This run uses the IHP SG13G2 PDK with a modified .lib file. The gates' delay, capacitance and power values were changed, so the results differ from those of the original IHP SG13G2. The other PDK files (.lef, .gds, wire RC) are unchanged.

<file path="config.mk">
export PLATFORM = ihp-sg13g2
export DESIGN_NAME = keypad_scanner
export DESIGN_NICKNAME = d
export VERILOG_FILES = /design/src/rtl/keypad_scanner.sv
export SDC_FILE = /design/constraint.sdc
export NUM_CORES = 1
export LEC_CHECK = 0
export ABC_AREA = 1
export BUFFER_PORTS_ARGS = -buffer_cell sg13g2_buf_2
export CORE_ASPECT_RATIO = 1.5
export CORE_MARGIN = 30
export CORE_UTILIZATION = 50
export DETAILED_ROUTE_END_ITERATION = 16
export GPL_TIMING_DRIVEN = 0
export LIB_FILES = /design/modified/sg13g2_stdcell_typ_1p20V_25C.lib
export PLACE_DENSITY = 0.69
export SYNTH_ARGS = -nofsm -noshare
export SYNTH_HDL_FRONTEND = slang
export SYNTH_SLANG_ARGS = --single-unit
</file>
<file path="constraint.sdc">
create_clock -name clk -period 6 [get_ports clk]
set_clock_uncertainty 0.05 [all_clocks]
set_input_delay 0.6 -clock clk [delete_from_list [all_inputs] [get_ports clk]]
set_output_delay 0.6 -clock clk [all_outputs]
set_load 0.01 [all_outputs]
</file>
<file path="src/rtl/keypad_scanner.sv">
// rtl/keypad_scanner.sv - 4x4 matrix keypad column scanner with snapshot and press/release debounce
module keypad_scanner #(
    parameter int SCAN_DIV       = 100000,
    parameter int DEBOUNCE_SCANS = 4
) (
    input  logic       clk,
    input  logic       rst,
    input  logic [3:0] key_in,
    output logic [3:0] key_out,
    output logic       key_valid,
    output logic [3:0] key_code,
    output logic       key_held,
    output logic       multi_key
);

    localparam logic [19:0] DWELL_MAX = 20'(SCAN_DIV - 1);
    localparam logic [3:0]  DEB_LIMIT = 4'(DEBOUNCE_SCANS);

    localparam logic [1:0] S_IDLE      = 2'd0;
    localparam logic [1:0] S_PRESS_DEB = 2'd1;
    localparam logic [1:0] S_HELD      = 2'd2;
    localparam logic [1:0] S_REL_DEB   = 2'd3;

    logic [3:0]  r_sync1;
    logic [3:0]  r_sync2;
    logic [19:0] r_dwell;
    logic [1:0]  r_col;
    logic [15:0] r_snap;
    logic        r_eval;
    logic [1:0]  r_state;
    logic [3:0]  r_cnt;
    logic [3:0]  r_cand;

    logic        w_last;
    logic [4:0]  w_ones;
    logic [3:0]  w_idx;
    logic        w_none;
    logic        w_single;
    logic        w_multi;
    logic [3:0]  w_code;
    logic [3:0]  w_cnt_inc;

    assign key_out = ~(4'b0001 << r_col);
    assign w_last  = (r_dwell == DWELL_MAX);

    // Rows idle high, so the synchronizer resets to "no key".
    always_ff @(posedge clk) begin
        if (rst) begin
            r_sync1 <= 4'hF;
            r_sync2 <= 4'hF;
        end else begin
            r_sync1 <= key_in;
            r_sync2 <= r_sync1;
        end
    end

    always_ff @(posedge clk) begin
        if (rst) begin
            r_dwell <= '0;
            r_col   <= '0;
            r_snap  <= '0;
            r_eval  <= 1'b0;
        end else if (w_last) begin
            r_dwell                <= '0;
            r_col                  <= r_col + 2'd1;
            r_snap[r_col*4 +: 4]   <= ~r_sync2;
            r_eval                 <= (r_col == 2'd3);
        end else begin
            r_dwell <= r_dwell + 20'd1;
            r_eval  <= 1'b0;
        end
    end

    // Snapshot bit i holds row i[1:0] of column i[3:2].
    always_comb begin
        w_ones = '0;
        w_idx  = '0;
        for (int i = 0; i < 16; i++) begin
            if (r_snap[i]) begin
                w_ones = w_ones + 5'd1;
                w_idx  = 4'(i);
            end
        end
    end

    assign w_none    = (w_ones == 5'd0);
    assign w_single  = (w_ones == 5'd1);
    assign w_multi   = (w_ones > 5'd1);
    assign w_code    = {w_idx[1:0], w_idx[3:2]};
    assign w_cnt_inc = r_cnt + 4'd1;

    always_ff @(posedge clk) begin
        if (rst) begin
            r_state   <= S_IDLE;
            r_cnt     <= '0;
            r_cand    <= '0;
            key_valid <= 1'b0;
            key_code  <= '0;
            key_held  <= 1'b0;
            multi_key <= 1'b0;
        end else begin
            key_valid <= 1'b0;
            if (r_eval) begin
                multi_key <= w_multi;
                case (r_state)
                    S_IDLE: begin
                        if (w_single) begin
                            r_cand  <= w_code;
                            r_cnt   <= 4'd1;
                            r_state <= S_PRESS_DEB;
                        end
                    end
                    S_PRESS_DEB: begin
                        if (w_single && (w_code == r_cand)) begin
                            if (w_cnt_inc == DEB_LIMIT) begin
                                key_valid <= 1'b1;
                                key_code  <= r_cand;
                                key_held  <= 1'b1;
                                r_cnt     <= '0;
                                r_state   <= S_HELD;
                            end else begin
                                r_cnt <= w_cnt_inc;
                            end
                        end else begin
                            r_cnt   <= '0;
                            r_state <= S_IDLE;
                        end
                    end
                    S_HELD: begin
                        if (w_none) begin
                            r_cnt   <= 4'd1;
                            r_state <= S_REL_DEB;
                        end
                    end
                    default: begin
                        if (w_none) begin
                            if (w_cnt_inc == DEB_LIMIT) begin
                                key_held <= 1'b0;
                                r_cnt    <= '0;
                                r_state  <= S_IDLE;
                            end else begin
                                r_cnt <= w_cnt_inc;
                            end
                        end else begin
                            r_cnt   <= '0;
                            r_state <= S_HELD;
                        end
                    end
                endcase
            end
        end
    end

endmodule

</file>
<file path="ihp-sg13g2_excerpts/config.mk">
# Excerpt of ihp-sg13g2/config.mk
# A value set with ?= is a default, which the design's own settings replace.
export DONT_USE_CELLS += \
sg13g2_lgcp_1 \
sg13g2_sighold \
sg13g2_slgcp_1 \
sg13g2_dfrbp_2
export CORE_MARGIN ?= 17.5
export PLACE_DENSITY ?= 0.65
export MIN_ROUTING_LAYER    ?= Metal2
export MAX_ROUTING_LAYER    ?= Metal5
</file>
<file path="ihp-sg13g2_excerpts/tech.lef">
# Excerpt of ihp-sg13g2/lef/sg13g2_tech.lef
LAYER Metal1
  TYPE ROUTING ;
  DIRECTION HORIZONTAL ;
  PITCH 0.42 ;
  WIDTH 0.16 ;
END Metal1
LAYER Metal2
  TYPE ROUTING ;
  DIRECTION VERTICAL ;
  PITCH 0.48 ;
  WIDTH 0.20 ;
END Metal2
LAYER Metal3
  TYPE ROUTING ;
  DIRECTION HORIZONTAL ;
  PITCH 0.42 ;
  WIDTH 0.20 ;
END Metal3
LAYER Metal4
  TYPE ROUTING ;
  DIRECTION VERTICAL ;
  PITCH 0.48 ;
  WIDTH 0.20 ;
END Metal4
LAYER Metal5
  TYPE ROUTING ;
  DIRECTION HORIZONTAL ;
  PITCH 0.42 ;
  WIDTH 0.20 ;
END Metal5
# Excerpt of ihp-sg13g2/lef/sg13g2_stdcell.lef
SITE CoreSite
  CLASS CORE ;
  SIZE 0.48 BY 3.78 ;
END CoreSite
</file>
<file path="ihp-sg13g2_excerpts/setRC.tcl">
# Excerpt of ihp-sg13g2/setRC.tcl
# Resistance in kohm and capacitance in pF, per um of wire. Final timing uses extracted values instead.
set_layer_rc -layer Metal2 -resistance 2.53519E-03 -capacitance 1.69121E-04
set_layer_rc -layer Metal3 -resistance 1.54329E-03 -capacitance 1.82832E-04
set_layer_rc -layer Metal4 -resistance 6.31424E-04 -capacitance 1.66454E-04
set_layer_rc -layer Metal5 -resistance 6.84051E-04 -capacitance 8.57431E-05
set_wire_rc -signal -resistance 2.07259E-03 -capacitance 1.73072E-04
set_wire_rc -clock -resistance 2.48603E-03 -capacitance 1.44812E-04
</file>
<file path="ihp-sg13g2_excerpts/modified/cells.lib">
/* Modified .lib (not the original IHP SG13G2 values) */
/* An excerpt, not the whole library; the values are the modified ones that the flow read. It holds,
   for a selection of cell families, the type with the most total area after synthesis of the first
   run. Some cells of the worst setup path after layout of the first run are included. Some of that
   path's arcs have their delay table, with only the index points near the path's slews and loads.
   The other tables are samples, cut to their first index points. Everything else is left out. */
/* /design/modified/sg13g2_stdcell_typ_1p20V_25C.lib (modified) */
library (sg13g2_stdcell_typ_1p20V_25C) {
  delay_model : table_lookup;
  capacitive_load_unit (1,pf);
  leakage_power_unit : "1pW";
  time_unit : "1ns";
  voltage_unit : "1V";
  nom_voltage : 1.2;
  power_lut_template (POWER_7x7ds1) {
    variable_1 : input_transition_time;
    variable_2 : total_output_net_capacitance;
  }
  lu_table_template (TIMING_DELAY_7x7ds1) {
    variable_1 : input_net_transition;
    variable_2 : total_output_net_capacitance;
  }
  power_lut_template (passive_POWER_7x1ds1) {
    variable_1 : input_transition_time;
  }
  cell (sg13g2_a21oi_1) {
    area : 9.072;
    cell_leakage_power : 159.123;
    pin (Y) {
      direction : "output";
      function : "!((A1*A2)+B1)";
      timing () {
        related_pin : "A1";
        timing_sense : negative_unate;
        timing_type : combinational;
        cell_fall (TIMING_DELAY_7x7ds1) {
          index_1 ("0.0186, 0.0966");
          index_2 ("0.001, 0.0234, 0.039");
          values ( \
            "0.037118, 0.12622, 0.186405", \
            "0.0645146, 0.16571, 0.226438" \
          );
        }
      }
    }
    pin (A1) {
      direction : "input";
      capacitance : 0.00235086;
    }
    pin (A2) {
      direction : "input";
      capacitance : 0.0023786;
    }
    pin (B1) {
      direction : "input";
      capacitance : 0.00224507;
    }
  }
  cell (sg13g2_and2_1) {
    area : 9.072;
    cell_leakage_power : 185.774;
    pin (X) {
      direction : "output";
      function : "(A*B)";
      timing () {
        related_pin : "A";
        timing_sense : positive_unate;
        timing_type : combinational;
        cell_rise (TIMING_DELAY_7x7ds1) {
          index_1 ("0.0186, 0.0966, 0.174");
          index_2 ("0.001, 0.0234, 0.039");
          values ( \
            "0.0669605, 0.136433, 0.180573", \
            "0.0994721, 0.169927, 0.213991", \
            "0.120807, 0.192097, 0.236388" \
          );
        }
      }
    }
    pin (A) {
      direction : "input";
      capacitance : 0.00246628;
    }
    pin (B) {
      direction : "input";
      capacitance : 0.00246004;
    }
  }
  cell (sg13g2_buf_1) {
    area : 7.2576;
    pin (X) {
      direction : "output";
      function : "A";
      timing () {
        related_pin : "A";
        timing_sense : positive_unate;
        timing_type : combinational;
        cell_fall (TIMING_DELAY_7x7ds1) {
          index_1 ("0.0186, 0.0966, 0.174");
          index_2 ("0.001, 0.0234, 0.039");
          values ( \
            "0.0574411, 0.117601, 0.155624", \
            "0.0931746, 0.154928, 0.193023", \
            "0.114909, 0.178176, 0.216389" \
          );
        }
      }
    }
    pin (A) {
      direction : "input";
      capacitance : 0.00237656;
    }
  }
  cell (sg13g2_buf_8) {
    area : 23.5872;
    cell_leakage_power : 1004.4;
    pin (X) {
      direction : "output";
      function : "A";
    }
    pin (A) {
      direction : "input";
      capacitance : 0.00899407;
    }
  }
  cell (sg13g2_dfrbpq_1) {
    area : 48.9888;
    cell_leakage_power : 617.724;
    pin (Q) {
      direction : "output";
      function : "IQ";
      timing () {
        related_pin : "CLK";
        timing_sense : non_unate;
        timing_type : rising_edge;
        cell_rise (TIMING_DELAY_7x7ds1) {
          index_1 ("0.0186, 0.0966");
          index_2 ("0.001, 0.0234, 0.039");
          values ( \
            "0.165691, 0.234849, 0.280764", \
            "0.205516, 0.275284, 0.321322" \
          );
        }
      }
    }
    pin (CLK) {
      direction : "input";
      capacitance : 0.00293586;
      internal_power () {
        rise_power (passive_POWER_7x1ds1) {
          index_1 ("0.0186, 0.0966, 0.174");
          values ( \
            "0.0112677, 0.0108737, 0.0109006" \
          );
        }
      }
    }
    pin (D) {
      direction : "input";
      capacitance : 0.0015048;
    }
    pin (RESET_B) {
      direction : "input";
      capacitance : 0.00539186;
    }
    ff (IQ,IQN) {
      clear : "RESET_B'";
      clocked_on : "CLK";
      next_state : "D";
    }
  }
  cell (sg13g2_inv_1) {
    area : 5.4432;
    cell_leakage_power : 47.2524;
    pin (Y) {
      direction : "output";
      function : "!(A)";
    }
    pin (A) {
      direction : "input";
      capacitance : 0.00289612;
    }
  }
  cell (sg13g2_inv_2) {
    area : 7.2576;
    pin (Y) {
      direction : "output";
      function : "!(A)";
      timing () {
        related_pin : "A";
        timing_sense : negative_unate;
        timing_type : combinational;
        cell_rise (TIMING_DELAY_7x7ds1) {
          index_1 ("0.174, 0.3294");
          index_2 ("0.001, 0.0468");
          values ( \
            "0.0500051, 0.193727", \
            "0.0610739, 0.256625" \
          );
        }
      }
    }
    pin (A) {
      direction : "input";
      capacitance : 0.00573163;
    }
  }
  cell (sg13g2_nand2_1) {
    area : 7.2576;
    cell_leakage_power : 83.683;
    pin (Y) {
      direction : "output";
      function : "!(A*B)";
    }
    pin (A) {
      direction : "input";
      capacitance : 0.00303023;
    }
    pin (B) {
      direction : "input";
      capacitance : 0.00312703;
    }
  }
  cell (sg13g2_nand2_2) {
    area : 10.8864;
    pin (Y) {
      direction : "output";
      function : "!(A*B)";
      timing () {
        related_pin : "A";
        timing_sense : negative_unate;
        timing_type : combinational;
        cell_fall (TIMING_DELAY_7x7ds1) {
          index_1 ("0.0186, 0.0966, 0.174");
          index_2 ("0.001, 0.0468");
          values ( \
            "0.0388626, 0.179882", \
            "0.0681299, 0.237839", \
            "0.0846432, 0.28818" \
          );
        }
      }
    }
    pin (A) {
      direction : "input";
      capacitance : 0.0058712;
    }
    pin (B) {
      direction : "input";
      capacitance : 0.00599879;
    }
  }
  cell (sg13g2_nor2_1) {
    area : 7.2576;
    cell_leakage_power : 128.531;
    pin (Y) {
      direction : "output";
      function : "!(A+B)";
      internal_power () {
        related_pin : "B";
        rise_power (POWER_7x7ds1) {
          index_1 ("0.0186, 0.0966, 0.174");
          index_2 ("0.001, 0.0234, 0.039");
          values ( \
            "0.00124528, 0.00147819, 0.00147959", \
            "0.00119877, 0.00133699, 0.00135679", \
            "0.00128468, 0.00132466, 0.00133527" \
          );
        }
      }
    }
    pin (A) {
      direction : "input";
      capacitance : 0.00310149;
    }
    pin (B) {
      direction : "input";
      capacitance : 0.00297744;
    }
  }
  cell (sg13g2_nor3_2) {
    area : 16.3296;
    pin (Y) {
      direction : "output";
      function : "!(A+B+C)";
      timing () {
        related_pin : "B";
        timing_sense : negative_unate;
        timing_type : combinational;
        cell_rise (TIMING_DELAY_7x7ds1) {
          index_1 ("0.0186, 0.0966, 0.174");
          index_2 ("0.001, 0.0468");
          values ( \
            "0.0795779, 0.331356", \
            "0.10977, 0.36714", \
            "0.12768, 0.39935" \
          );
        }
      }
    }
    pin (A) {
      direction : "input";
      capacitance : 0.00587488;
    }
    pin (B) {
      direction : "input";
      capacitance : 0.00586684;
    }
    pin (C) {
      direction : "input";
      capacitance : 0.00568329;
    }
  }
  cell (sg13g2_o21ai_1) {
    area : 9.072;
    cell_leakage_power : 149.435;
    pin (Y) {
      direction : "output";
      function : "!((A1+A2)*B1)";
      timing () {
        related_pin : "A2";
        timing_sense : negative_unate;
        timing_type : combinational;
        cell_rise (TIMING_DELAY_7x7ds1) {
          index_1 ("0.0186, 0.0966, 0.174, 0.3294");
          index_2 ("0.001, 0.0234, 0.039");
          values ( \
            "0.0508809, 0.188237, 0.28165", \
            "0.0764707, 0.219233, 0.312953", \
            "0.0944315, 0.249512, 0.343613", \
            "0.120344, 0.305798, 0.405444" \
          );
        }
      }
      internal_power () {
        related_pin : "B1";
        rise_power (POWER_7x7ds1) {
          index_1 ("0.0186, 0.0966, 0.174");
          index_2 ("0.001, 0.0234, 0.039");
          values ( \
            "0.00122556, 0.00159721, 0.00159169", \
            "0.00111457, 0.0014264, 0.00145461", \
            "0.00122187, 0.00132172, 0.0014204" \
          );
        }
      }
    }
    pin (A1) {
      direction : "input";
      capacitance : 0.00293325;
    }
    pin (A2) {
      direction : "input";
      capacitance : 0.00290632;
    }
    pin (B1) {
      direction : "input";
      capacitance : 0.00279238;
    }
  }
  cell (sg13g2_or2_1) {
    area : 9.072;
    cell_leakage_power : 86.1713;
    pin (X) {
      direction : "output";
      function : "(A+B)";
      timing () {
        related_pin : "A";
        timing_sense : positive_unate;
        timing_type : combinational;
        cell_rise (TIMING_DELAY_7x7ds1) {
          index_1 ("0.0186, 0.0966, 0.174");
          index_2 ("0.001, 0.0234");
          values ( \
            "0.064258, 0.139469", \
            "0.106625, 0.182432", \
            "0.133947, 0.210745" \
          );
        }
      }
    }
    pin (A) {
      direction : "input";
      capacitance : 0.00259219;
    }
    pin (B) {
      direction : "input";
      capacitance : 0.00241198;
    }
  }
  cell (sg13g2_tiehi) {
    area : 7.2576;
    cell_leakage_power : 67.3567;
    pin (L_HI) {
      direction : "output";
      function : "1";
    }
  }
  cell (sg13g2_xnor2_1) {
    area : 14.5152;
    cell_leakage_power : 175.29;
    pin (Y) {
      direction : "output";
      function : "!(A^B)";
      timing () {
        related_pin : "A";
        timing_sense : non_unate;
        timing_type : combinational;
        cell_rise (TIMING_DELAY_7x7ds1) {
          index_1 ("0.0186, 0.0966");
          index_2 ("0.001, 0.0234");
          values ( \
            "0.0783304, 0.268438", \
            "0.11799, 0.31476" \
          );
        }
      }
    }
    pin (A) {
      direction : "input";
      capacitance : 0.00421634;
    }
    pin (B) {
      direction : "input";
      capacitance : 0.00381623;
    }
  }
}
</file>
The following results are with the modified .lib, not the original.
# Word level (Yosys, flattened, before mapping)
# Index checks and enable logic that the tools add are counted.
# word_totals
ff_bits	64
input_bits	6
output_inout_bits	11
elab_cells	119
# op_classes
addsub	19
magnitude_cmp	1
n_eq_ne	12
shift	3
muxes	51
bitwise_logic	7
n_reduce_logical	13
# ops
op	count
2-to-1 mux 4 bit	19
adder 5 x 1 -> 5 bit, second input constant	15
2-to-1 mux 5 bit	15
negator 4 -> 34 bit	1
variable shift 4 x 34 -> 16 bit, first input constant	1
variable part select 4 x 34 -> 16 bit	1
adder 20 x 1 -> 20 bit, second input constant	1
equality test 20 x 17 -> 1 bit, second input constant	1
bitwise mux 16 bit	1
2-to-1 mux 2 bit	6
one-hot mux 4 bit (3 select lines)	1
AND reduction 5 bit	2
NOT 4 bit	2
2-to-1 mux 1 bit	7
inequality test 2 bit, second input constant	3
one-hot mux 2 bit (3 select lines)	1
AND reduction 3 bit	2
OR reduction 2 bit	3
equality test 5 x 1 -> 1 bit, second input constant	1
greater-than comparator 5 x 1 -> 1 bit, second input constant	1
zero test 5 bit	1
inequality test 5 x 1 -> 1 bit, second input constant	1
NOT 1 bit	5
adder 4 x 1 -> 4 bit, second input constant	1
13 further kinds	14

# Logic depth before layout (Yosys ltp)
# Gate-level depths: netlist of the first run.
# depth
word_depth	35
depth_mapped	32
depth_no_buf	31

# Worst setup path before layout of the first run
# No wires, ideal clock.
# synth_path
path_kind	reg2reg
from	register r_snap[0]
to	register key_code[0]
setup_ns	0.131
arrival_time_ns	3.061
required_ns	5.819
slack_ns	2.758
stages_incl_launch_ff	25
path_buffers	0
synth_period_minus_slack_ns	3.242
path_cell_list	dfrbpq_1 > nor2_1 > inv_1 > a21oi_1 > nor3_2 > nor3_2 > nor3_2 > nor2_1 > nand2_1 > a21oi_1 > nor3_2 > nor3_2 > nor3_2 > nand2_2 > o21ai_1 > inv_1 > xnor2_1 > xor2_1 > nand2_2 > o21ai_1 > nand3_1 > inv_2 > nand2_2 > o21ai_1 > a21oi_1
# synth_via
elab_chain_cells	34
# synth_rtl
element	line_no	text
start: declaration	28	logic [15:0] r_snap;
start signal: indexed assignment	66	r_snap[r_col*4 +: 4] <= ~r_sync2;
2-to-1 mux 1 bit *	79	if (r_snap[i]) begin
adder 5 x 1 -> 5 bit	80	w_ones = w_ones + 5'd1;
2-to-1 mux 5 bit *	79	
adder 5 x 1 -> 5 bit	80	
2-to-1 mux 5 bit *	79	
adder 5 x 1 -> 5 bit	80	
2-to-1 mux 5 bit *	79	
adder 5 x 1 -> 5 bit	80	
[18 not listed]	-	
2-to-1 mux 5 bit *	79	
adder 5 x 1 -> 5 bit	80	
2-to-1 mux 5 bit *	79	
adder 5 x 1 -> 5 bit	80	
2-to-1 mux 5 bit *	79	
equality test 5 x 1 -> 1 bit *	87	assign w_single = (w_ones == 5'd1);
logical AND 1 bit *	114	if (w_single && (w_code == r_cand)) begin
AND reduction 4 bit (no line) *	-	
end signal: assignment	117	key_code <= r_cand;
end: declaration	11	output logic [3:0] key_code,
# Every way passes the cells marked *; elsewhere a longest branch is shown, timed or not.
# A chain may end at the register's enable or synchronous reset.

# Final worst setup path of the first run
# layout_path
from	register r_snap[0]
to	register key_code[2]
# Same word-level chain as after synthesis.

# Use of the excerpt's cells after synthesis of the first run
# synth_cell_usage
cell_type	count	total_area_um2
dfrbpq_1	64	3135.3
o21ai_1	82	743.9
nor2_1	83	602.4
a21oi_1	62	562.5
inv_1	88	479.0
nand2_1	43	312.1
nor3_2	13	212.3
nand2_2	7	76.2
buf_8	3	70.8
xnor2_1	4	58.1
buf_1	5	36.3
and2_1	3	27.2
inv_2	2	14.5
or2_1	1	9.1
tiehi	1	7.3
other types (13)	50	522.5
total	511	6869.2

# Cell delays on the worst setup path of the routed design of the first run
# With extracted wires. A load is pins plus wire; the timer also models wire resistance, so a delay can differ from the table's value at that load.
# layout_launch
path_kind	reg2reg
launch_clk_at_ns	0.3293
# layout_path_arcs
cell_type	pins	edge_in_out	wire_delay_in_ns	in_slew_ns	fanout	load_cap_pF	cell_delay_ns	out_arrival_ns
dfrbpq_1	CLK to Q	rise to rise	0.0000	0.0294	5	0.0271	0.2513	0.5806
nor2_1	A to Y	rise to fall	0.0001	0.1227	2	0.0090	0.1039	0.6845
inv_1	A to Y	fall to rise	0.0000	0.0683	1	0.0055	0.0589	0.7435
a21oi_1	A1 to Y	rise to fall	0.0001	0.0468	2	0.0108	0.0880	0.8316
nor3_2	B to Y	fall to rise	0.0001	0.0783	2	0.0122	0.1650	0.9967
nor3_2	C to Y	rise to fall	0.0001	0.1382	3	0.0140	0.0924	1.0892
nor3_2	C to Y	fall to rise	0.0001	0.0617	5	0.0228	0.1956	1.2850
nor2_1	B to Y	rise to fall	0.0002	0.2142	1	0.0035	0.0866	1.3718
nand2_1	A to Y	fall to rise	0.0000	0.0622	3	0.0126	0.1037	1.4755
a21oi_1	A1 to Y	rise to fall	0.0001	0.0962	2	0.0105	0.1072	1.5828
nor3_2	B to Y	fall to rise	0.0001	0.0817	5	0.0232	0.2282	1.8110
nor3_2	C to Y	rise to fall	0.0003	0.2188	5	0.0212	0.1328	1.9441
[2 not listed]	-	-	-	-	-	-	-	-
o21ai_1	B1 to Y	fall to rise	0.0002	0.1241	1	0.0042	0.0603	2.4064
inv_1	A to Y	rise to fall	0.0000	0.0813	2	0.0082	0.0719	2.4784
xnor2_1	A to Y	fall to rise	0.0001	0.0508	3	0.0152	0.2172	2.6956
xor2_1	A to X	rise to rise	0.0003	0.2228	3	0.0191	0.3631	3.0590
nand2_2	B to Y	rise to fall	0.0002	0.2817	2	0.0083	0.1497	3.2089
o21ai_1	A2 to Y	fall to rise	0.0001	0.0928	1	0.0046	0.0979	3.3069
nand3_1	A to Y	rise to fall	0.0000	0.0775	4	0.0213	0.2722	3.5791
inv_2	A to Y	fall to rise	0.0004	0.2842	2	0.0120	0.1010	3.6804
nand2_2	A to Y	rise to fall	0.0001	0.0848	2	0.0124	0.1049	3.7854
buf_1	A to X	fall to fall	0.0003	0.0887	8	0.0345	0.1779	3.9637
o21ai_1	A2 to Y	fall to rise	0.0002	0.1224	1	0.0085	0.1315	4.0954
a21oi_1	B1 to Y	rise to fall	0.0001	0.1100	1	0.0041	0.0538	4.1493
# layout_path_end
arrival_time_ns	4.1494
required_ns	6.1450
slack_ns	1.9956

The following results are with the modified .lib, not the original.
==> results.cfg, run 1 <==
[detailed_routing]
wirelength_metal2_um = 7050
drc = 0
wl_metal3_um = 3890
detailroute.via_count = 3348
drt_initial_violations = 162
drtAntennaViolNets = 0
drt-vias-per-instance = 5.44
drtPass1Iterations = 4
postRouteWirelength_um = 11500
post_drt_wl_per_cell_um = 18.6
route.top_layer_used = Metal5
dr_wl_metal4_um = 485

[die]
fp.dieW_um = 156
start_util_pct = 51.7
die-height_um = 204
dieArea_um2 = 31700
row_count = 37
coreArea_um2 = 13300
ios = 17
tap-cell-count = 0

[min_path]
min_path_type = reg2reg

[layout]
post_route_cells_drive_above_1_share_pct = 10.9
stdcell_count = 616
layout_commonest_cell = sg13g2_inv_1
layout-area-overhead-vs-synth_pct = 20.6
final_cell_mix = sg13g2_inv_1, sg13g2_nor2_1, sg13g2_o21ai_1, sg13g2_dfrbpq_1, sg13g2_tiehi
fin_nets = 624
insertedDiodeCount = 0

[synthesis]
synth-seq-cells = 64
postSynthAreaPerCell_um2 = 13.4
syn_inst = 511
top_cells_by_area_in_the_synthesized_netlist = sg13g2_dfrbpq_1, sg13g2_o21ai_1, sg13g2_nor2_1
warnings_from_yosys = 1
yosys.area.top_type = sg13g2_dfrbpq_1
syn-cell-area_um2 = 6870
yosysUniqueCellTypes = 28
synth_top_area_share_pct = 45.6
ys_seq_area_share_pct = 45.6

[clock_network]
cts_buffer_depth = 2
cts_made_buffers = 17
tritoncts = built
worst_setup_hold_path_clk_slew_ns = 0.03
post-cts-setup-buffers = 0
clock_latency_ns = 0.33
cts.repair.resized = 0
cts.sinks = 64
cts_hold_buffers = 0
cts-root-buf = sg13g2_buf_8
htree_num_levels = 4

[timing]
slew-limit-headroom_pct = 86.7
post-route-period-util_pct = 66.7
drv_fanout = 1
timing.fmax_mhz = 250
setup-tns-final_ns = 0
finalMaxSlewViolations = 0
period_minus_slack_ns = 4.00
tightestPinTransition_ns = 0.335
hold_viol = 0
setup_violations = 0
setup_repair_after_global_routing_missed_its_margin = false

[run_status]
status = finished with violations
failed_checks = max-fanout violations

[worst_setup_path]
worst-endpoint-arrival_ns = 4.15
worstPathMaxFanout = 8
worst_setup_path_start_kind = register
critical-path-max-stage-delay_ns = 0.36
critPathSlowestCell = sg13g2_xor2_1
timing.critical_path.max_delay_family = simple AND/OR/NAND/NOR gates
cp-end-kind = register
setup.worst_path.class = reg2reg
cp.buffers_inverters = 4
crit_required_ns = 6.14
critPathMostFrequentCell = sg13g2_nor3_2

[pwr]
power_mw = 1.19
p_comb_share_pct = 1.6
total_leakage_power_nw = 420
power.density_cell_area_nw_per_um2 = 143
seqPwrFrac_pct = 49.6
swShare_pct = 14.2
intPower_mw = 1.02
power_share_of_the_clock_group_pct = 48.8
power.switching_uw = 169
irDropWorstVdd_uv = 2220

[grt]
grt-ovfl-total = 0
number_of_global_route_vias_before_repair = 3072
grt_pass1_wl_um = 18500
grt_max_degree = 17
grt_use_total_pct = 5.17
initial_antenna_violation_count = 0

[placed_design]
detailedPlacementHpwl_um = 9190
gpl.final_weighted_congestion = 0.475
portBuffers = 15
placed_cells_incl_taps = 599

[flow_run]
max_cap_violations = 0
## cells by family (layout without fill, tap and decap cells)
kind of cell | after synthesis | count (layout) | synth area share [%]
simple gates | 187 | 187 | 23.1
compound gates | 152 | 152 | 20.6
buf+inv | 100 | 142 | 9.03
flops | 64 | 64 | 45.6
xor+xnor | 7 | 7 | 1.48
other cells | 1 | 64 | 0.106
## power groups by stage
stage	Sequential, mW	Clock [mW]	Combinational [mW]
after CTS	0.589	0.586	0.0176
final	0.589	0.579	0.0184
after global routing	0.589	0.603	0.0212
after detailed placement	0.594	0	0.0175
after global placement	0.594	0	0.0160
after floorplan	0.594	0	0.0122
## worst reg2reg max path: stages (launching register included)
cell and delay (ns):
sg13g2_dfrbpq_1 0.25, sg13g2_nor2_1 0.10, sg13g2_inv_1 0.06, sg13g2_a21oi_1 0.09, sg13g2_nor3_2 0.17, sg13g2_nor3_2 0.09
sg13g2_nor3_2 0.20, sg13g2_nor2_1 0.09, sg13g2_nand2_1 0.10, sg13g2_a21oi_1 0.11, sg13g2_nor3_2 0.23, sg13g2_nor3_2 0.13
sg13g2_nor3_2 0.24, sg13g2_nand2_2 0.16, sg13g2_o21ai_1 0.06, sg13g2_inv_1 0.07, sg13g2_xnor2_1 0.22, sg13g2_xor2_1 0.36
sg13g2_nand2_2 0.15, sg13g2_o21ai_1 0.10, sg13g2_nand3_1 0.27, sg13g2_inv_2 0.10, sg13g2_nand2_2 0.11, sg13g2_buf_1 0.18
sg13g2_o21ai_1 0.13, sg13g2_a21oi_1 0.05
## stage by stage
stage,util (%),area (um2),setup WS (ns),hold slack (ns)
CTS,62.3,8280,1.98,0.249
floorplan,-,7330,2.76,0.221
global placement,56.1,7460,2.22,0.235
finish,62.3,8280,2.00,0.246
global route,62.3,8280,1.52,0.272
detailed placement,56.7,7540,2.02,0.239
## cell type report
class	instances	area, um2
plain buffers	9	116
clock buffers	17	749
fillers	724	5010
inverters	91	504
multi-input cells	346	3110
flip-flops and latches	64	3140
tie cells	64	464
repair buffers	25	209
## synthesized netlist by cell type
cell	count
sg13g2_a21oi_1	62
sg13g2_a21oi_2	5
sg13g2_a221oi_1	1
sg13g2_a22oi_1	2
sg13g2_and2_1	3
sg13g2_buf_1	5
sg13g2_buf_2	1
sg13g2_buf_8	3
sg13g2_dfrbpq_1	64
sg13g2_inv_1	88
sg13g2_inv_2	2
sg13g2_inv_4	1
sg13g2_nand2_1	43
sg13g2_nand2_2	7
sg13g2_nand2b_1	5
sg13g2_nand3_1	7
sg13g2_nand4_1	2
sg13g2_nor2_1	83
sg13g2_nor2_2	3
sg13g2_nor2b_1	1
sg13g2_nor3_1	16
sg13g2_nor3_2	13
sg13g2_nor4_1	3
sg13g2_o21ai_1	82
sg13g2_or2_1	1
sg13g2_tiehi	1
sg13g2_xnor2_1	4
sg13g2_xor2_1	3
## worst paths after layout
| kind | startpoint | end | slack [ns] | cells after the start |
|---|---|---|---|---|
| min reg2reg | r_dwell[0] | r_dwell[0] | 0.25 | 1 |
| min | r_dwell[0] | r_dwell[0] | 0.25 | 1 |
| max reg2reg | r_snap[0] | key_code[2] | 2.00 | 25 |
| max | r_snap[0] | key_code[2] | 2.00 | 25 |
## metal layers
layer | vias up | global-route usage [%]
Metal1 | 1861 | -
Metal2 | 1418 | 15.2
Metal4 | 3 | 0
Metal5 | - | 0
Metal3 | 66 | 6.37
## flip-flops by register name, summed over array words and instances, names as in the netlist, 2 cells and up
register / flops
r_dwell: 20
r_sync2: 4
key_code: 4
r_snap: 16
r_cand: 4
r_sync1: 4
r_cnt: 4
r_state: 2
r_col: 2
No activity file was read; power rests on OpenSTA's default activity.
==> inputs of run 2 (changes only) <==
Settings changed: PLACE_DENSITY 0.69 to 0.71.
Clock period 6 ns to 3.5 ns, I/O delays scaled along.
The following results are with the modified .lib, not the original.
==> results.cfg, run 2 (synthesis results as in run 1) <==
[layout]
layout.core_utilization_pct = 69.1
fin_nets = 708
final_design_area_no_fill_um2 = 9190
largest_reg_flops = 20
layout_commonest_cell = sg13g2_buf_1
layout-area-overhead-vs-synth_pct = 33.8
insertedDiodeCount = 0
reg.largest.list = r_dwell (20), r_snap (16)
largest_reg_by_ff_count = r_dwell
final_cell_mix = sg13g2_buf_1, sg13g2_o21ai_1, sg13g2_inv_1, sg13g2_nor2_1, sg13g2_tiehi
post_route_cells_drive_above_1_share_pct = 18.9

[grt]
initial_antenna_violation_count = 0
grt-ovfl-total = 0
grt_pass1_wl_um = 23000
number_of_global_route_vias_before_repair = 3681
grt_max_degree = 17
grt_use_total_pct = 6.40

[pwr]
intPower_mw = 1.74
seqPwrFrac_pct = 49.5
irDropWorstVdd_uv = 2690
power_mw = 2.04
power.switching_uw = 295
total_leakage_power_nw = 380
power_share_of_the_clock_group_pct = 48.9
swShare_pct = 14.5
p_comb_share_pct = 1.6
power.density_cell_area_nw_per_um2 = 222

[run_status]
failed_checks = max-fanout violations, negative setup slack
status = finished with violations

[worst_setup_path]
worst-endpoint-arrival_ns = 4.03
cp-end-kind = register
critPathMostFrequentCell = sg13g2_nor3_2
setup.worst_path.class = reg2reg
critical-path-max-stage-delay_ns = 0.24
worstPathMaxFanout = 6
worst_setup_path_start_kind = register
crit_required_ns = 3.65
critPathSlowestCell = sg13g2_dfrbpq_2

[die]
tap-cell-count = 0
coreArea_um2 = 13300
die-height_um = 204
fp.dieW_um = 156
ios = 17
start_util_pct = 51.7
row_count = 37
dieArea_um2 = 31700

[clock_network]
cts-root-buf = sg13g2_buf_8
clock_latency_ns = 0.33
cts_hold_buffers = 0
worst_setup_hold_path_clk_slew_ns = 0.03
htree_num_levels = 4
cts_made_buffers = 17
cts.sinks = 64
cts_buffer_depth = 2
tritoncts = built

[detailed_routing]
drtAntennaViolNets = 0
drc = 0
drtPass1Iterations = 5
detailroute.via_count = 3960
post_drt_wl_per_cell_um = 20.8
drt_initial_violations = 361
postRouteWirelength_um = 14500
drt-vias-per-instance = 5.66

[timing]
setup_repair_after_global_routing_missed_its_margin = true
period_minus_slack_ns = 3.88
tightestPinTransition_ns = 0.369
finalMaxSlewViolations = 0
final.setup.worst_slack_ns = -0.381
drv_fanout = 1
slew-limit-headroom_pct = 85.3
timing.fmax_mhz = 258
setup_violations = 17
hold_viol = 0
post-route-period-util_pct = 111

[min_path]
min_path_type = in2reg

[placed_design]
detailedPlacementHpwl_um = 9910
gpl.final_weighted_congestion = 0.475
dpl_cell_area_um2 = 7540
portBuffers = 15
post-place-ws_ns = -0.373

[flow_run]
max_cap_violations = 0
[run 2: changes by cell type in the layout (fill, tap and decap cells not counted), moves of 7 or more]
cell	delta
sg13g2_a21oi_1	-15
sg13g2_a21oi_2	+15
sg13g2_buf_1	+75
sg13g2_inv_1	-7
sg13g2_nand2_1	-13
sg13g2_nand2_2	+13
sg13g2_nor2_1	-14
sg13g2_nor2_2	+14
[run 2: layout make-up]
cell class,instances,area (um2)
sequential,64,3140
tie,64,464
multi-input combinational,346,3320
buffer,8,107
inverter,91,521
timing repair buffer,110,887
fill,648,4100
clock buffer,17,749
[run 2: power by group through the flow]
stage                     logic [mW]  clock network (mW)  registers [mW]
final                         0.0322               0.997            1.01
after global routing          0.0372                1.04            1.01
after CTS                     0.0310                1.01            1.01
after detailed placement      0.0306                   0            1.02
after global placement        0.0277                   0            1.02
after floorplan               0.0209                   0            1.02
[run 2: layer usage]
metal	routed length [um]	GRT usage [%]	share of wire [%]
Metal4	1210	0.267	8.3
Metal2	8690	19.1	60
Metal3	4630	7.46	32
Metal5	12	0	0.083
[run 2: repair_timing]
action | in CTS | in global routing
setup buffers | 65 | 22
pin swaps | 43 | 40
gates resized for setup | 40 | 27
endpoints found under the setup margin | 18 | 20
[run 2: critical path, delay by kind of cell, from the launching register on]
kind | cells | cell delay (ns)
AND/OR/NAND/NOR | 14 | 2.07
buffers and inverters | 6 | 0.77
flip-flops | 1 | 0.24
AO/OA/AOI/OAI | 8 | 0.62
[run 2: final timing paths]
path                   start    endpoint  slack (ns)  cells after the start
setup / recovery   r_snap[1]    key_held       -0.38                     28
hold / removal     key_in[2]  r_sync1[2]        0.15                      3
setup reg to reg   r_snap[1]    key_held       -0.38                     28
hold reg to reg   r_dwell[0]  r_dwell[0]        0.25                      1
[run 2: metrics by stage]
stage          instances  hold WS, ns  setup TNS (ns)
3_5_place_dp         599        0.243           -4.25
6_report             700        0.154           -5.48
4_1_cts              678        0.138          -0.343
2_1_floorplan        574        0.221               0
3_3_place_gp         589        0.236           -1.57
5_1_grt              700        0.144          -12.00
==> inputs of run 3 (changes only) <==
Settings changed: CORE_MARGIN 30 to not set, SETUP_SLACK_MARGIN set to 0.3.
The following results are with the modified .lib, not the original.
==> results.cfg, run 3 (synthesis results as in run 1) <==
[clock_network]
clock_latency_ns = 0.33
htree_num_levels = 4
cts.sinks = 64
cts_hold_buffers = 0
cts-root-buf = sg13g2_buf_8
tritoncts = built
worst_setup_hold_path_clk_slew_ns = 0.03
cts_made_buffers = 17
cts_buffer_depth = 2

[timing]
setup_repair_after_global_routing_missed_its_margin = true
tightestPinTransition_ns = 0.320
post-route-period-util_pct = 106
setup_violations = 17
drv_fanout = 1
timing.fmax_mhz = 270
finalHoldWorstSlack_ns = 0.155
slew-limit-headroom_pct = 87.2
period_minus_slack_ns = 3.71
hold_viol = 0
setup-tns-final_ns = -2.34
final.setup.worst_slack_ns = -0.205
finalMaxSlewViolations = 0

[layout]
fin_nets = 701
final_cell_mix = sg13g2_buf_1, sg13g2_o21ai_1, sg13g2_inv_1, sg13g2_nor2_1, sg13g2_tiehi
insertedDiodeCount = 0
largest_reg_flops = 20
layout-area-overhead-vs-synth_pct = 34.5
largest_reg_by_ff_count = r_dwell
post_route_cells_drive_above_1_share_pct = 18.6
reg.largest.list = r_dwell (20), r_snap (16)
layout_commonest_cell = sg13g2_buf_1
stdcell_count = 708

[worst_setup_path]
crit_required_ns = 3.65
timing.reg2reg.setup_slack_ns = -0.21
worst-endpoint-arrival_ns = 3.86
timing.rr.end = multi_key
rr_worst_depth = 35
r2r_start = r_snap[0]
setup.worst_path.class = reg2reg
critPathSlowestCell = sg13g2_dfrbpq_2
worst_setup_path_start_kind = register
worstPathMaxFanout = 5
cp-end-kind = register
critical-path-max-stage-delay_ns = 0.23
critPathMostFrequentCell = sg13g2_buf_1

[grt]
grt_use_total_pct = 7.94
grt-ovfl-total = 0
number_of_global_route_vias_before_repair = 3494
grt_pass1_wl_um = 20800
initial_antenna_violation_count = 0
grt_max_degree = 17

[die]
row_count = 37
dieArea_um2 = 23300
ios = 17
fp.dieW_um = 131
die-height_um = 179
tap-cell-count = 0
start_util_pct = 51.7
coreArea_um2 = 13300

[min_path]
endpoint_of_the_worst_hold_path = r_sync1[1]
holdPathStages = 3
min_path_type = in2reg
worstHoldStart = key_in[1]

[detailed_routing]
postRouteWirelength_um = 12700
drtPass1Iterations = 4
drt-vias-per-instance = 5.37
drc = 0
drtAntennaViolNets = 0
post_drt_wl_per_cell_um = 18.0
detailroute.via_count = 3802
drt_initial_violations = 266

[placed_design]
portBuffers = 15
gpl.final_weighted_congestion = 0.459
detailedPlacementHpwl_um = 8940
placed_cells_incl_taps = 599

[run_status]
status = finished with violations
failed_checks = max-fanout violations, negative setup slack

[flow_run]
max_cap_violations = 0

[pwr]
total_leakage_power_nw = 374
power.density_cell_area_nw_per_um2 = 227
irDropWorstVdd_uv = 2870
-- run 3: cell count changes in the layout (fill, tap and decap cells not counted), moves of 2 or more --
cell,previous run,this run
sg13g2_a21oi_2,20,17
sg13g2_nand2_1,30,32
sg13g2_nand2_2,20,18
sg13g2_a21oi_1,47,50
sg13g2_buf_1,90,93
sg13g2_buf_2,22,26
-- run 3: worst max path at each step --
stage,startpoint,endpoint,slack (ns)
floorplan,r_snap[0],key_code[0],0.32
global placement,r_snap[0],key_code[3],-0.18
detailed placement,r_snap[0],key_code[3],-0.31
CTS,r_snap[0],key_code[2],-0.08
global route,r_snap[0],r_cnt[3],-0.55
finish,r_snap[0],multi_key,-0.21
-- run 3: cell type report --
type / instances / area [um2]
multi-input cells: 346 / 3290
fillers: 664 / 4050
flip-flops and latches: 64 / 3140
repair buffers: 102 / 851
plain buffers: 9 / 116
inverters: 91 / 517
tie cells: 64 / 464
clock buffers: 32 / 858
-- run 3: per-layer routing --
| metal | up-vias | share of wire (%) | wire length [um] | track usage, % |
|---|---|---|---|---|
| Metal5 | - | 0 | 0 | 0 |
| Metal4 | 0 | 5.4 | 690 | 0.0824 |
| Metal3 | 133 | 32 | 4020 | 8.76 |
| Metal2 | 1634 | 63 | 8010 | 25.4 |
| Metal1 | 2035 | - | - | - |
-- run 3: timing repair --
item / CTS / global route
pin swaps: 35 / 38
resized for setup: 38 / 26
setup buffers: 55 / 22
setup endpoints to repair: 19 / 20
-- run 3: stage by stage --
step | setup slack [ns] | utilization [%] | power [mW] | area (um2)
6_report | -0.205 | 69.5 | 2.10 | 9240
5_1_grt | -0.554 | 69.5 | 2.16 | 9240
4_1_cts | -0.0829 | 67.6 | 2.11 | 8990
3_5_place_dp | -0.313 | 56.7 | 1.05 | 7540
3_3_place_gp | -0.183 | 56.2 | 1.05 | 7470
2_1_floorplan | 0.320 | - | 1.04 | 7330
-- run 3: power breakdown --
group          internal, mW  switching [mW]  total, mW
logic               0.00844          0.0236     0.0321
clock network         0.778           0.282       1.06
registers              1.01         0.00176       1.01
total                  1.79           0.307       2.10
-- run 3: critical path: cells and delay by family, from the launching register on --
kind                   cells  cell delay (ns)
AND/OR/NAND/NOR           13             1.42
AO/OA/AOI/OAI              6             0.56
buffers and inverters     16             1.36
flip-flops                 1             0.23
